File: src/rtl/mem_pkg.sv
// mem_pkg: shared types and default sizing for the memory access controller.
package mem_pkg;

    // Controller states; VERIFY is only reachable when write read-back is compiled in.
    typedef enum logic [2:0] {
        StIdle,
        StRead,
        StWrite,
        StHold,
        StVerify,
        StResp
    } ctrlState_t;

    localparam int unsigned DefAddrW       = 16;
    localparam int unsigned DefDataW       = 16;
    localparam int unsigned DefMemDepth    = 256;
    localparam int unsigned DefReadWait    = 1;
    localparam int unsigned DefWriteCycles = 2;

endpackage

File: src/rtl/mem_access_ctrl.sv
// mem_access_ctrl: single-outstanding memory access controller.
// A request is accepted in IDLE, replayed onto the memory strobes for a fixed number of
// cycles and answered with a response that is held until the requester takes it.
// Optional macro MEM_ACCESS_CTRL_VERIFY_EN: every write is read back and compared.
module mem_access_ctrl
    import mem_pkg::*;
#(
    parameter int unsigned ADDR_W       = DefAddrW,
    parameter int unsigned DATA_W       = DefDataW,
    parameter int unsigned MEM_DEPTH    = DefMemDepth,
    parameter int unsigned READ_WAIT    = DefReadWait,
    parameter int unsigned WRITE_CYCLES = DefWriteCycles
) (
    input  logic              clock,
    input  logic              reset,
    input  logic              req_valid,
    output logic              req_ready,
    input  logic              req_write,
    input  logic [ADDR_W-1:0] req_addr,
    input  logic [DATA_W-1:0] req_wdata,
    output logic              rsp_valid,
    input  logic              rsp_ready,
    output logic [DATA_W-1:0] rsp_rdata,
    output logic              rsp_err,
    output logic              MemRead,
    output logic              MemWrite,
    output logic [ADDR_W-1:0] MemIn,
    output logic [DATA_W-1:0] WriteData,
    input  logic [DATA_W-1:0] MemOut
);

    ctrlState_t        state;
    logic [3:0]        waitCnt;
    logic [ADDR_W-1:0] addrLat;
    logic [DATA_W-1:0] wdataLat;
    logic              writeLat;
    logic              outOfRange;

    // Addresses past the populated words are answered without touching the memory.
    assign outOfRange = 32'(req_addr) >= MEM_DEPTH;

    // Ready is a pure function of the state so a request is never taken mid-access.
    assign req_ready = (state == StIdle) && !reset;

    assign MemIn     = addrLat;
    assign WriteData = wdataLat;

    // Request sequencing: one FSM with a shared, non-wrapping wait counter.
    always_ff @(posedge clock) begin
        if (reset) begin
            state     <= StIdle;
            waitCnt   <= 4'd0;
            addrLat   <= '0;
            wdataLat  <= '0;
            writeLat  <= 1'b0;
            rsp_valid <= 1'b0;
            rsp_rdata <= '0;
            rsp_err   <= 1'b0;
            MemRead   <= 1'b0;
            MemWrite  <= 1'b0;
        end else begin
            unique case (state)
                StIdle: begin
                    if (req_valid) begin
                        addrLat  <= req_addr;
                        wdataLat <= req_wdata;
                        writeLat <= req_write;
                        if (outOfRange) begin
                            state     <= StResp;
                            rsp_valid <= 1'b1;
                            rsp_rdata <= '0;
                            rsp_err   <= 1'b1;
                        end else if (req_write) begin
                            state    <= StWrite;
                            MemWrite <= 1'b1;
                            waitCnt  <= 4'(WRITE_CYCLES);
                        end else begin
                            state   <= StRead;
                            MemRead <= 1'b1;
                            waitCnt <= 4'(READ_WAIT);
                        end
                    end
                end
`ifdef MEM_ACCESS_CTRL_VERIFY_EN
                StRead, StVerify: begin
`else
                StRead: begin
`endif
                    if (waitCnt != 4'd0) begin
                        waitCnt <= waitCnt - 4'd1;
                    end
                    // Strobe drops one cycle before sampling, giving MemOut a settle cycle.
                    if (waitCnt == 4'd1) begin
                        MemRead <= 1'b0;
                    end
                    if (waitCnt == 4'd0) begin
                        state     <= StResp;
                        rsp_valid <= 1'b1;
                        // writeLat marks a read-back of a write rather than a plain read.
                        if (writeLat) begin
                            rsp_rdata <= '0;
`ifdef MEM_ACCESS_CTRL_VERIFY_EN
                            rsp_err   <= (MemOut != wdataLat);
`else
                            rsp_err   <= 1'b0;
`endif
                        end else begin
                            rsp_rdata <= MemOut;
                            rsp_err   <= 1'b0;
                        end
                    end
                end
                StWrite: begin
                    if (waitCnt > 4'd1) begin
                        waitCnt <= waitCnt - 4'd1;
                    end else begin
                        waitCnt  <= 4'd0;
                        MemWrite <= 1'b0;
                        state    <= StHold;
                    end
                end
                StHold: begin
`ifdef MEM_ACCESS_CTRL_VERIFY_EN
                    state   <= StVerify;
                    MemRead <= 1'b1;
                    waitCnt <= 4'(READ_WAIT);
`else
                    state     <= StResp;
                    rsp_valid <= 1'b1;
                    rsp_rdata <= '0;
                    rsp_err   <= 1'b0;
`endif
                end
                StResp: begin
                    if (rsp_ready) begin
                        state     <= StIdle;
                        rsp_valid <= 1'b0;
                    end
                end
                default: begin
                    state <= StIdle;
                end
            endcase
        end
    end

endmodule

File: config.mk
export PLATFORM = asap7
export DESIGN_NAME = mem_access_ctrl
export DESIGN_NICKNAME = d
export VERILOG_FILES = /design/src/rtl/mem_pkg.sv /design/src/rtl/mem_access_ctrl.sv
export SDC_FILE = /design/constraint.sdc
export NUM_CORES = 1
export LEC_CHECK = 0
export BUFFER_PORTS_ARGS = -buffer_cell BUFx4_ASAP7_75t_R
export CORE_MARGIN = 1
export CORE_UTILIZATION = 40
export CORNER = TC
export CTS_CLUSTER_DIAMETER = 8
export DETAILED_ROUTE_END_ITERATION = 6
export PLACE_DENSITY_LB_ADDON = 0.08
export RECOVER_POWER = 50
export REMOVE_ABC_BUFFERS = 1
export SKIP_CTS_REPAIR_TIMING = 1
export SYNTH_ARGS = -nofsm -noshare
export SYNTH_HDL_FRONTEND = slang
export SYNTH_SLANG_ARGS = --single-unit
export TNS_END_PERCENT = 20
File: constraint.sdc
# times in ps, capacitances in fF
create_clock -name clock -period 279 [get_ports clock]
set_input_delay 13.95 -clock clock [delete_from_list [all_inputs] [get_ports clock]]
set_output_delay 13.95 -clock clock [all_outputs]
set_load 5 [all_outputs]
==> impl_metrics.json, run 1 <==
{
  "fin_crit_ps": 271,
  "clock_sinks": 60,
  "max_freq_mhz": 3690,
  "finalWirelength_um": 982,
  "overflow": 0,
  "core_um2": 97.1,
  "fp-row-count": 36,
  "slew_headroom_pct": 67.8,
  "drt_iter0_markers": 88,
  "worstPathArrival_ps": 319,
  "final_nets": 556,
  "power-per-cell-area_mw_per_mm2": 12300,
  "crit_slowest_cell": "DFFHQNx1",
  "critPathMaxFanout": 16,
  "drc": 0,
  "internal_power_mw": 0.497,
  "grt_first_pass_wirelength_um": 1510,
  "layout_commonest_cell": "BUFx4",
  "synth.avg_cell_area_um2": 0.124,
  "grt_max_degree": 43,
  "gp_congestion": 0.514,
  "die_x_um": 12.1,
  "cp_cell_sequence": "AND3x4 -> AO32x1 -> AOI221x1 -> BUFx6f -> AND4x1 -> AO21x2",
  "power_leakage_nw": 58.2,
  "ys_seq_elements": 60,
  "start_util_pct": 41.6,
  "swShare_pct": 31.7,
  "required_ps": 327,
  "clk_latency_ps": 61,
  "p_seq_share_pct": 41.5,
  "via_per_inst": 6.20,
  "htreeDepth": 3,
  "dpl_cell_area_um2": 52.3,
  "n_antenna_cell": 0,
  "clk_root_buffer_cell": "BUFx2",
  "cts_tree": "done",
  "p_comb_share_pct": 36.7,
  "start_kind": "flop",
  "setup_violations": 0,
  "first_global_vias": 3175,
  "wl_per_cell_um": 1.70,
  "critical_path_class": "reg -> reg",
  "seq_area_um2": 17.5,
  "switchingPower_mw": 0.231,
  "slowest_delay_ps": 70,
  "rr_startpoint": "state[1]$_SDFFE_PP0P_",
  "fillCellCount": 572,
  "final_cell_mix": "BUFx4 (106), BUFx2 (81), INVx1 (61), DFFHQNx1 (60), AO21x1 (42)",
  "ys_seq_area_share_pct": 43.3,
  "syn_to_final_growth_pct": 46.7,
  "finalNonFillerCells": 578,
  "ios": 106,
  "via_count": 3583,
  "gr-usage-all-layers_pct": 7.95,
  "synth_cell_types": 26,
  "worst_hold_startpoint": "req_wdata[11]",
  "final_area_um2": 59.3,
  "maxCapViolCount": 0,
  "fin_crit_sh_pct": 97.0,
  "drtAntennaViolNets": 0,
  "finClkSkew_ps": 5.50,
  "yosysWarnings": 1,
  "critPathCaptureType": "flop",
  "ir_drop_mv": 3.51,
  "place.port_buffers": 105,
  "worstMarginPinSlew_ps": 103,
  "finalHoldViolations": 0,
  "p_clk_share_pct": 21.8,
  "crit_path_start": "state[1]$_SDFFE_PP0P_",
  "drt-pass1-iter-count": 3,
  "dieArea_um2": 145,
  "netlist_area_um2": 40.4,
  "hold_path.class": "in -> reg",
  "total_power_mw": 0.728,
  "cts.clk_slew.worst_paths_ps": 30,
  "dieHeight_um": 12.1,
  "synthCells": 326,
  "drive_gt1_share_pct": 53.0,
  "clockBufferDepth": 2,
  "place_inst": 491,
  "multiInputGateArea_um2": 18.2,
  "holdWs_ps": 5.47,
  "slew_viol_final": 0,
  "dp_hpwl_um": 642,
  "status": "finished, final reports clean",
  "cts_buffers": 9
}
-- flip-flops by register name (all words and copies together), names as in the netlist --
signal	flops
waitCnt	4
rsp_rdata	16
writeLat	1
state	3
MemIn	16
rsp_err	1
MemWrite	1
rsp_valid	1
MemRead	1
WriteData	16
-- cell families after synthesis --
kind of cell | after synthesis | share of synthesized area [%]
compound gates | 104 | 27.0
xor+xnor | 2 | 0.794
buf+inv | 87 | 12.2
flops | 60 | 43.3
simple gates | 73 | 16.8
-- power groups by stage --
stage          clock [mW]  sequential, mW  combinational, mW
3_3_place_gp            0           0.313              0.243
2_1_floorplan           0           0.317              0.150
4_1_cts             0.161           0.302              0.244
5_1_grt             0.170           0.304              0.279
3_5_place_dp            0           0.313              0.243
6_report            0.159           0.302              0.267
-- path summary, 6_finish.rpt --
| path | slack (ps) | depth (start not counted) | endpoint |
|---|---|---|---|
| worst min register to register | 57 | 1 | rsp_err$_SDFFE_PP0P_ |
| worst min-delay path | 5 | 3 | WriteData[11]$_SDFFE_PP0P_ |
| worst max-delay path | 8 | 6 | rsp_rdata[7]$_SDFFE_PP0P_ |
| worst max register to register | 8 | 6 | rsp_rdata[7]$_SDFFE_PP0P_ |
-- layout make-up --
cell class / count / share of cell area [%]
tap: 72 / 3.54
clock inverter: 1 / 0.123
inverter: 61 / 4.50
multi-input combinational: 179 / 30.7
sequential: 60 / 29.5
timing repair buffer: 192 / 29.6
clock buffer: 13 / 2.04
-- worst max-delay path: cells and delay by family (launching register included) --
kind | cells | cell delay [ps]
AOI/OAI and AO/OA | 3 | 79
and+or+nand+nor | 2 | 72
DFF | 1 | 70
buffers and inverters | 1 | 32
-- cell usage after synthesis --
cell | number | area, µm²
AND2x2 | 5 | 0.437
AND3x1 | 10 | 0.875
AND4x1 | 17 | 1.74
AO21x1 | 42 | 3.67
AO21x2 | 10 | 1.02
AO22x1 | 1 | 0.131
AO32x1 | 4 | 0.467
AOI211x1 | 1 | 0.175
AOI21x1 | 3 | 0.350
AOI221x1 | 1 | 0.204
BUFx2 | 20 | 1.46
BUFx3 | 1 | 0.0875
BUFx4f | 1 | 0.117
BUFx6f | 4 | 0.583
DFFHQNx1 | 60 | 17.5
INVx1 | 61 | 2.67
NAND2x1 | 8 | 0.700
NAND2x2 | 1 | 0.146
NOR2x1 | 21 | 1.84
OA211x2 | 39 | 4.55
OA21x2 | 2 | 0.204
OAI21x1 | 1 | 0.117
OR2x2 | 2 | 0.175
OR3x1 | 3 | 0.262
OR4x1 | 6 | 0.612
XNOR2x2 | 2 | 0.321
-- metal layers --
layer  wire (µm)  global-route usage, %  up-vias
M1             -                      -     1460
M2           387                   18.1     1855
M3           451                   13.6      191
M4            73                   2.88       77
M5            69                   4.77        0
M6             0                      0        0
M7             0                      0        -
-- through the flow --
step	worst slack, ps	TNS [ps]	util [%]
after floorplan	-210	-9041	-
after global placement	16.2	0	53.9
after detailed placement	14.4	0	53.9
after CTS	1.03	0	55.2
after global routing	-0.402	-0.402	61.0
final	8.31	0	61.0
(Power assumes the default switching activity.)
==> inputs of run 2 (changes only) <==
--- a/config.mk
+++ b/config.mk
@@ -5,6 +5,7 @@
 export SDC_FILE = /design/constraint.sdc
 export NUM_CORES = 1
 export LEC_CHECK = 0
+export ABC_AREA = 1
 export BUFFER_PORTS_ARGS = -buffer_cell BUFx4_ASAP7_75t_R
 export CORE_MARGIN = 1
 export CORE_UTILIZATION = 40
@@ -15,6 +16,7 @@
 export RECOVER_POWER = 50
 export REMOVE_ABC_BUFFERS = 1
 export SKIP_CTS_REPAIR_TIMING = 1
+export SLEW_MARGIN = 20
 export SYNTH_ARGS = -nofsm -noshare
 export SYNTH_HDL_FRONTEND = slang
 export SYNTH_SLANG_ARGS = --single-unit
==> constraint.sdc (replaced) <==
# times in ps, capacitances in fF
create_clock -name clock -period 300 [get_ports clock]
set_input_delay 15 -clock clock [delete_from_list [all_inputs] [get_ports clock]]
set_output_delay 15 -clock clock [all_outputs]
set_load 5 [all_outputs]
==> run 2 against run 1 <==
Clock skew barely moved; via count decreased by 3.1%; core utilization is 2.0 points lower; hold slack worse by 0.94 ps; critical path type unchanged; synthesized area increased by 11%; fmax decreased by 4.8%; sequential power increased by 31%; highest routed layer unchanged.
==> impl_metrics.json, run 2 <==
{
  "status": "finished, final reports clean",
  "synthSimpleGateAreaFrac_pct": 23.8,
  "synthTopCellsByArea": "DFFHQNx1 (39%), OA21x2 (15%), INVx1 (6.4%)",
  "finalNonFillerCells": 611,
  "yosysTopAreaCellShare_pct": 39.0,
  "gr-usage-all-layers_pct": 7.35,
  "cpLargestDelayFamily": "simple AND/OR/NAND/NOR gates",
  "max_freq_mhz": 3520,
  "synth-xor-area-share_pct": 0.715,
  "setup_violations": 0,
  "overflow": 0,
  "n_antenna_cell": 0,
  "crit_slowest_cell": "DFFHQNx1",
  "dieHeight_um": 12.6,
  "start_kind": "flop",
  "syn_to_final_growth_pct": 42.2,
  "finalHoldViolations": 0,
  "layout_commonest_cell": "BUFx4",
  "slew_viol_final": 0,
  "ys_seq_elements": 60,
  "finClkSkew_ps": 5.46,
  "final_nets": 583,
  "fin_crit_sh_pct": 94.8,
  "wl_per_cell_um": 1.59,
  "worstMarginPinSlew_ps": 121,
  "fillCellCount": 589,
  "cts_buffers": 9,
  "clock_sinks": 60,
  "grt_first_pass_wirelength_um": 1530,
  "dp_hpwl_um": 700,
  "dieArea_um2": 159,
  "grt_setup_unrepaired": "no",
  "slew_headroom_pct": 62.2,
  "drt-pass1-iter-count": 3,
  "gp_congestion": 0.557,
  "crit_top_cell": "NOR2x1",
  "place.port_buffers": 105,
  "drive_gt1_share_pct": 55.0,
  "rrSetupSlack_ps": 16,
  "cts.clk_slew.worst_paths_ps": 31,
  "synthAdderAreaFrac_pct": 0.292,
  "synth_cell_types": 20,
  "cp_cell_sequence": "BUFx3 -> NAND2x1 -> NOR2x1 -> INVx1 -> NOR2x1 -> NOR2x1 -> AOI21x1 -> NAND2x1 -> AOI21x1",
  "setup_slack_ps": 15.6,
  "grt_max_degree": 46,
  "seq_area_um2": 17.5,
  "critPathCaptureType": "flop",
  "clockBufferDepth": 2,
  "fin_crit_ps": 284,
  "clk_latency_ps": 61,
  "drc": 0,
  "core_um2": 108,
  "power-per-cell-area_mw_per_mm2": 23000,
  "power_leakage_nw": 59.9,
  "synth_comb_area_leader": "compound AO/OA/AOI/OAI gates",
  "fp-row-count": 38,
  "via_count": 3471,
  "clk_root_buffer_cell": "BUFx2",
  "synthCells": 363,
  "holdWs_ps": 4.52,
  "synth.most_common_cell": "INVx1",
  "final_cell_mix": "BUFx4 (105), INVx1 (65), OA21x2 (64), BUFx2 (62), DFFHQNx1 (60)",
  "detailedPlace.worstSlack_ps": 5.68,
  "via_per_inst": 5.68,
  "critPathBufInv": 2,
  "ys_seq_area_share_pct": 39.0,
  "yosysWarnings": 1,
  "die_x_um": 12.6,
  "synth_compound_gate_area_share_pct": 25.7,
  "critPathMaxFanout": 6,
  "start_util_pct": 41.6,
  "ys_async_sr_fraction_pct": 0,
  "cts_tree": "done",
  "first_global_vias": 3285,
  "maxCapViolCount": 0,
  "ir_drop_mv": 8.62,
  "hold_path.class": "in -> reg",
  "place_inst": 542,
  "required_ps": 346,
  "ios": 106,
  "finalWirelength_um": 969,
  "drt_iter0_markers": 40,
  "worstPathArrival_ps": 331,
  "synth.avg_cell_area_um2": 0.124,
  "htreeDepth": 3,
  "synth_common_cells": "INVx1 (66), OA21x2 (64), DFFHQNx1 (60)",
  "synth_top_area_cell": "DFFHQNx1",
  "synth-main-ff-cell": "DFFHQNx1",
  "critical_path_class": "reg -> reg",
  "netlist_area_um2": 44.9,
  "multiInputGateArea_um2": 22.8,
  "drtAntennaViolNets": 0,
  "slowest_delay_ps": 76
}
run 2: changes by cell type after synthesis, moves of 7 or more:
cell     previous run  this run
AO21x2             10         0
AOI21x1             3        16
AND4x1             17         1
AO21x1             42         8
OA211x2            39         0
NOR2x2              0        13
OAI21x1             1        21
NAND3x1             0         7
AND2x2              5        16
NAND2x1             8        26
OA21x2              2        64
run 2: cell type report:
type / count / area share, %
timing repair buffer: 175 / 25.5
inverter: 67 / 4.68
clock buffer: 16 / 3.29
tap: 76 / 3.47
sequential: 60 / 27.4
multi-input combinational: 217 / 35.7
run 2: stage by stage:
stage | area (µm²) | utilization [%] | power, mW | TNS, ps
3_5_place_dp | 57.8 | 53.5 | 1.25 | 0
5_1_grt | 63.8 | 59.1 | 1.52 | 0
3_3_place_gp | 57.8 | 53.5 | 1.25 | 0
4_1_cts | 59.9 | 55.5 | 1.46 | 0
2_1_floorplan | 43.1 | - | 1.03 | -4312
6_report | 63.8 | 59.1 | 1.46 | 0
run 2: cell families after synthesis:
family / Yosys count
and+or+nand+nor: 104
buffers and inverters: 87
xor gates and xnor gates: 2
DFF: 60
adders and majority gates: 1
AOI/OAI and AO/OA: 109
run 2: power breakdown:
| group | internal [mW] | leakage (nW) | switching, mW | total, mW |
|---|---|---|---|---|
| Combinational | 0.371 | 43.7 | 0.483 | 0.854 |
| Sequential | 0.362 | 13.5 | 0.0332 | 0.395 |
| Clock | 0.128 | 2.76 | 0.0881 | 0.216 |
run 2: path summary, 6_finish.rpt:
kind	start	endpoint	depth (start not counted)
hold / removal	MemOut[10]	rsp_rdata[10]$_SDFFE_PP0P_	4
setup reg to reg	state[0]$_SDFFE_PP0P_	waitCnt[3]$_SDFFE_PP0P_	9
setup / recovery	state[0]$_SDFFE_PP0P_	waitCnt[3]$_SDFFE_PP0P_	9
hold reg to reg	rsp_err$_SDFFE_PP0P_	rsp_err$_SDFFE_PP0P_	1
run 2: worst min-delay path, delay by kind of cell:
| kind | cells | cell delay, ps |
|---|---|---|
| compound gates | 1 | 10 |
| buf+inv | 1 | 22 |
| simple gates | 2 | 35 |
run 2: metal layers:
metal	GRT usage (%)	vias up	wire length, µm
M1	-	1475	-
M2	16.9	1767	422
M3	11.9	178	407
M4	4.34	51	94
M5	3.56	0	45
M6	0	0	0
M7	0	-	0
==> inputs of run 3 (changes only) <==
--- a/config.mk
+++ b/config.mk
@@ -14,7 +14,6 @@
 export DETAILED_ROUTE_END_ITERATION = 6
 export PLACE_DENSITY_LB_ADDON = 0.08
 export RECOVER_POWER = 50
-export REMOVE_ABC_BUFFERS = 1
 export SKIP_CTS_REPAIR_TIMING = 1
 export SLEW_MARGIN = 20
 export SYNTH_ARGS = -nofsm -noshare
==> run 3 against run 2 <==
Total power decreased by 2.3%; sequential share of layout area is 0.34 points higher; fmax shrank 5.0%; non-clock buffer count down 5; design area shrank 1.1%; die area unchanged; register-to-register slack worse by 15 ps; global-route usage fell by 0.10 points; count of clock-buffer cells in the layout fell by 1; sequential power about the same; critical path type unchanged.
==> impl_metrics.json, run 3 (synthesis gave the netlist of run 2 again) <==
{
  "status": "finished, final reports clean",
  "syn_to_final_growth_pct": 40.5,
  "critPathMaxFanout": 29,
  "final.setup.tns_ps": 0,
  "wl_per_cell_um": 1.55,
  "worstPathArrival_ps": 356,
  "first_global_vias": 3294,
  "clk_root_buffer_cell": "BUFx2",
  "gr-usage-all-layers_pct": 7.25,
  "drive_gt1_share_pct": 54.8,
  "slew_viol_final": 0,
  "rr_startpoint": "state[2]$_SDFFE_PP0P_",
  "place_inst": 538,
  "cts_buffers": 9,
  "finalHoldViolations": 0,
  "ir_drop_mv": 8.33,
  "final_area_um2": 63.1,
  "syn_nets": 416,
  "final_cell_mix": "BUFx4 (105), INVx1 (65), OA21x2 (64), BUFx2 (62), DFFHQNx1 (59)",
  "worst_hold_startpoint": "req_write",
  "place.port_buffers": 105,
  "finClkSkew_ps": 6.50,
  "worstMarginPinSlew_ps": 136,
  "cts_tree": "done",
  "htreeDepth": 3,
  "dpl_cell_area_um2": 57.4,
  "n_antenna_cell": 0,
  "crit_slowest_cell": "DFFHQNx1",
  "ios": 106,
  "drc": 0,
  "holdWs_ps": 2.89,
  "clk_latency_ps": 62,
  "crit_path_start": "state[2]$_SDFFE_PP0P_",
  "drt-pass1-iter-count": 2,
  "detailedPlace.worstSlack_ps": 6.70,
  "maxCapViolCount": 0,
  "layout_commonest_cell": "BUFx4",
  "critical_path_class": "reg -> reg",
  "grt_max_degree": 38,
  "power-per-cell-area_mw_per_mm2": 22700,
  "die_x_um": 12.6,
  "slew_headroom_pct": 57.6,
  "required_ps": 356,
  "via_count": 3414,
  "drtAntennaViolNets": 0,
  "setup_slack_ps": 0.617,
  "clock_sinks": 60,
  "overflow": 0,
  "setup_violations": 0,
  "critPathCaptureType": "flop",
  "hold_path.class": "in -> reg",
  "dp_hpwl_um": 688,
  "finalNonFillerCells": 605,
  "dieHeight_um": 12.6,
  "grt_first_pass_wirelength_um": 1510,
  "cp_cell_sequence": "NAND2x2 -> NOR2x2 -> OAI21x1 -> OAI21x1 -> NAND2x2 -> AND2x2 -> NOR2x2",
  "slowest_delay_ps": 71,
  "finalWirelength_um": 939,
  "drt_iter0_markers": 31,
  "fin_crit_sh_pct": 99.8,
  "postLayoutCoreUtil_pct": 58.4,
  "core_um2": 108,
  "fin_crit_ps": 299,
  "dieArea_um2": 159,
  "start_util_pct": 41.6,
  "clockBufferDepth": 2,
  "fp-row-count": 38,
  "final_nets": 577,
  "cts.clk_slew.worst_paths_ps": 33,
  "gp_congestion": 0.516,
  "max_freq_mhz": 3340,
  "grt_setup_unrepaired": "yes",
  "total_power_mw": 1.43,
  "via_per_inst": 5.64,
  "power_leakage_nw": 58.9,
  "start_kind": "flop"
}
-- run 3: cell count changes in the layout (fill, tap and decap cells not counted), sizes merged --
cell   before  now
BUF       191  185
INV        67   68
NAND2      29   28
-- run 3: path summary, 6_finish.rpt --
kind / end / slack [ps] / cells past startpoint
worst max register to register: rsp_rdata[7]$_SDFFE_PP0P_ / 0.6 / 7
worst max-delay path: rsp_rdata[7]$_SDFFE_PP0P_ / 0.6 / 7
worst min-delay path: waitCnt[1]$_SDFFE_PP0P_ / 3 / 5
worst min register to register: MemWrite$_SDFFE_PP0P_ / 52 / 1
-- run 3: area by class of cell --
type	count	area, µm²
tap	76	2.22
fill	587	45.0
clock inverter	1	0.0729
multi-input combinational	216	22.7
inverter	67	2.99
sequential	60	17.5
clock buffer	15	1.85
timing repair buffer	170	15.8
-- run 3: layer usage --
layer  up-vias  wire length, µm  GRT usage, %
M2        1721              380          16.1
M5           0               58          3.23
M4          69               71          3.25
M3         162              429          13.2
M7           -                0             0
M1        1462                -             -
M6           0                0             0
-- run 3: power by group --
part           switching (mW)  total (mW)  internal, mW
Clock                  0.0881       0.200         0.112
Combinational           0.475       0.833         0.358
Sequential             0.0349       0.398         0.363
Total                   0.598        1.43         0.833
-- run 3: critical path, delay by kind of cell (launching register included) --
family | cells | cell delay (ps)
compound gates | 2 | 46
flops | 1 | 71
simple gates | 5 | 168
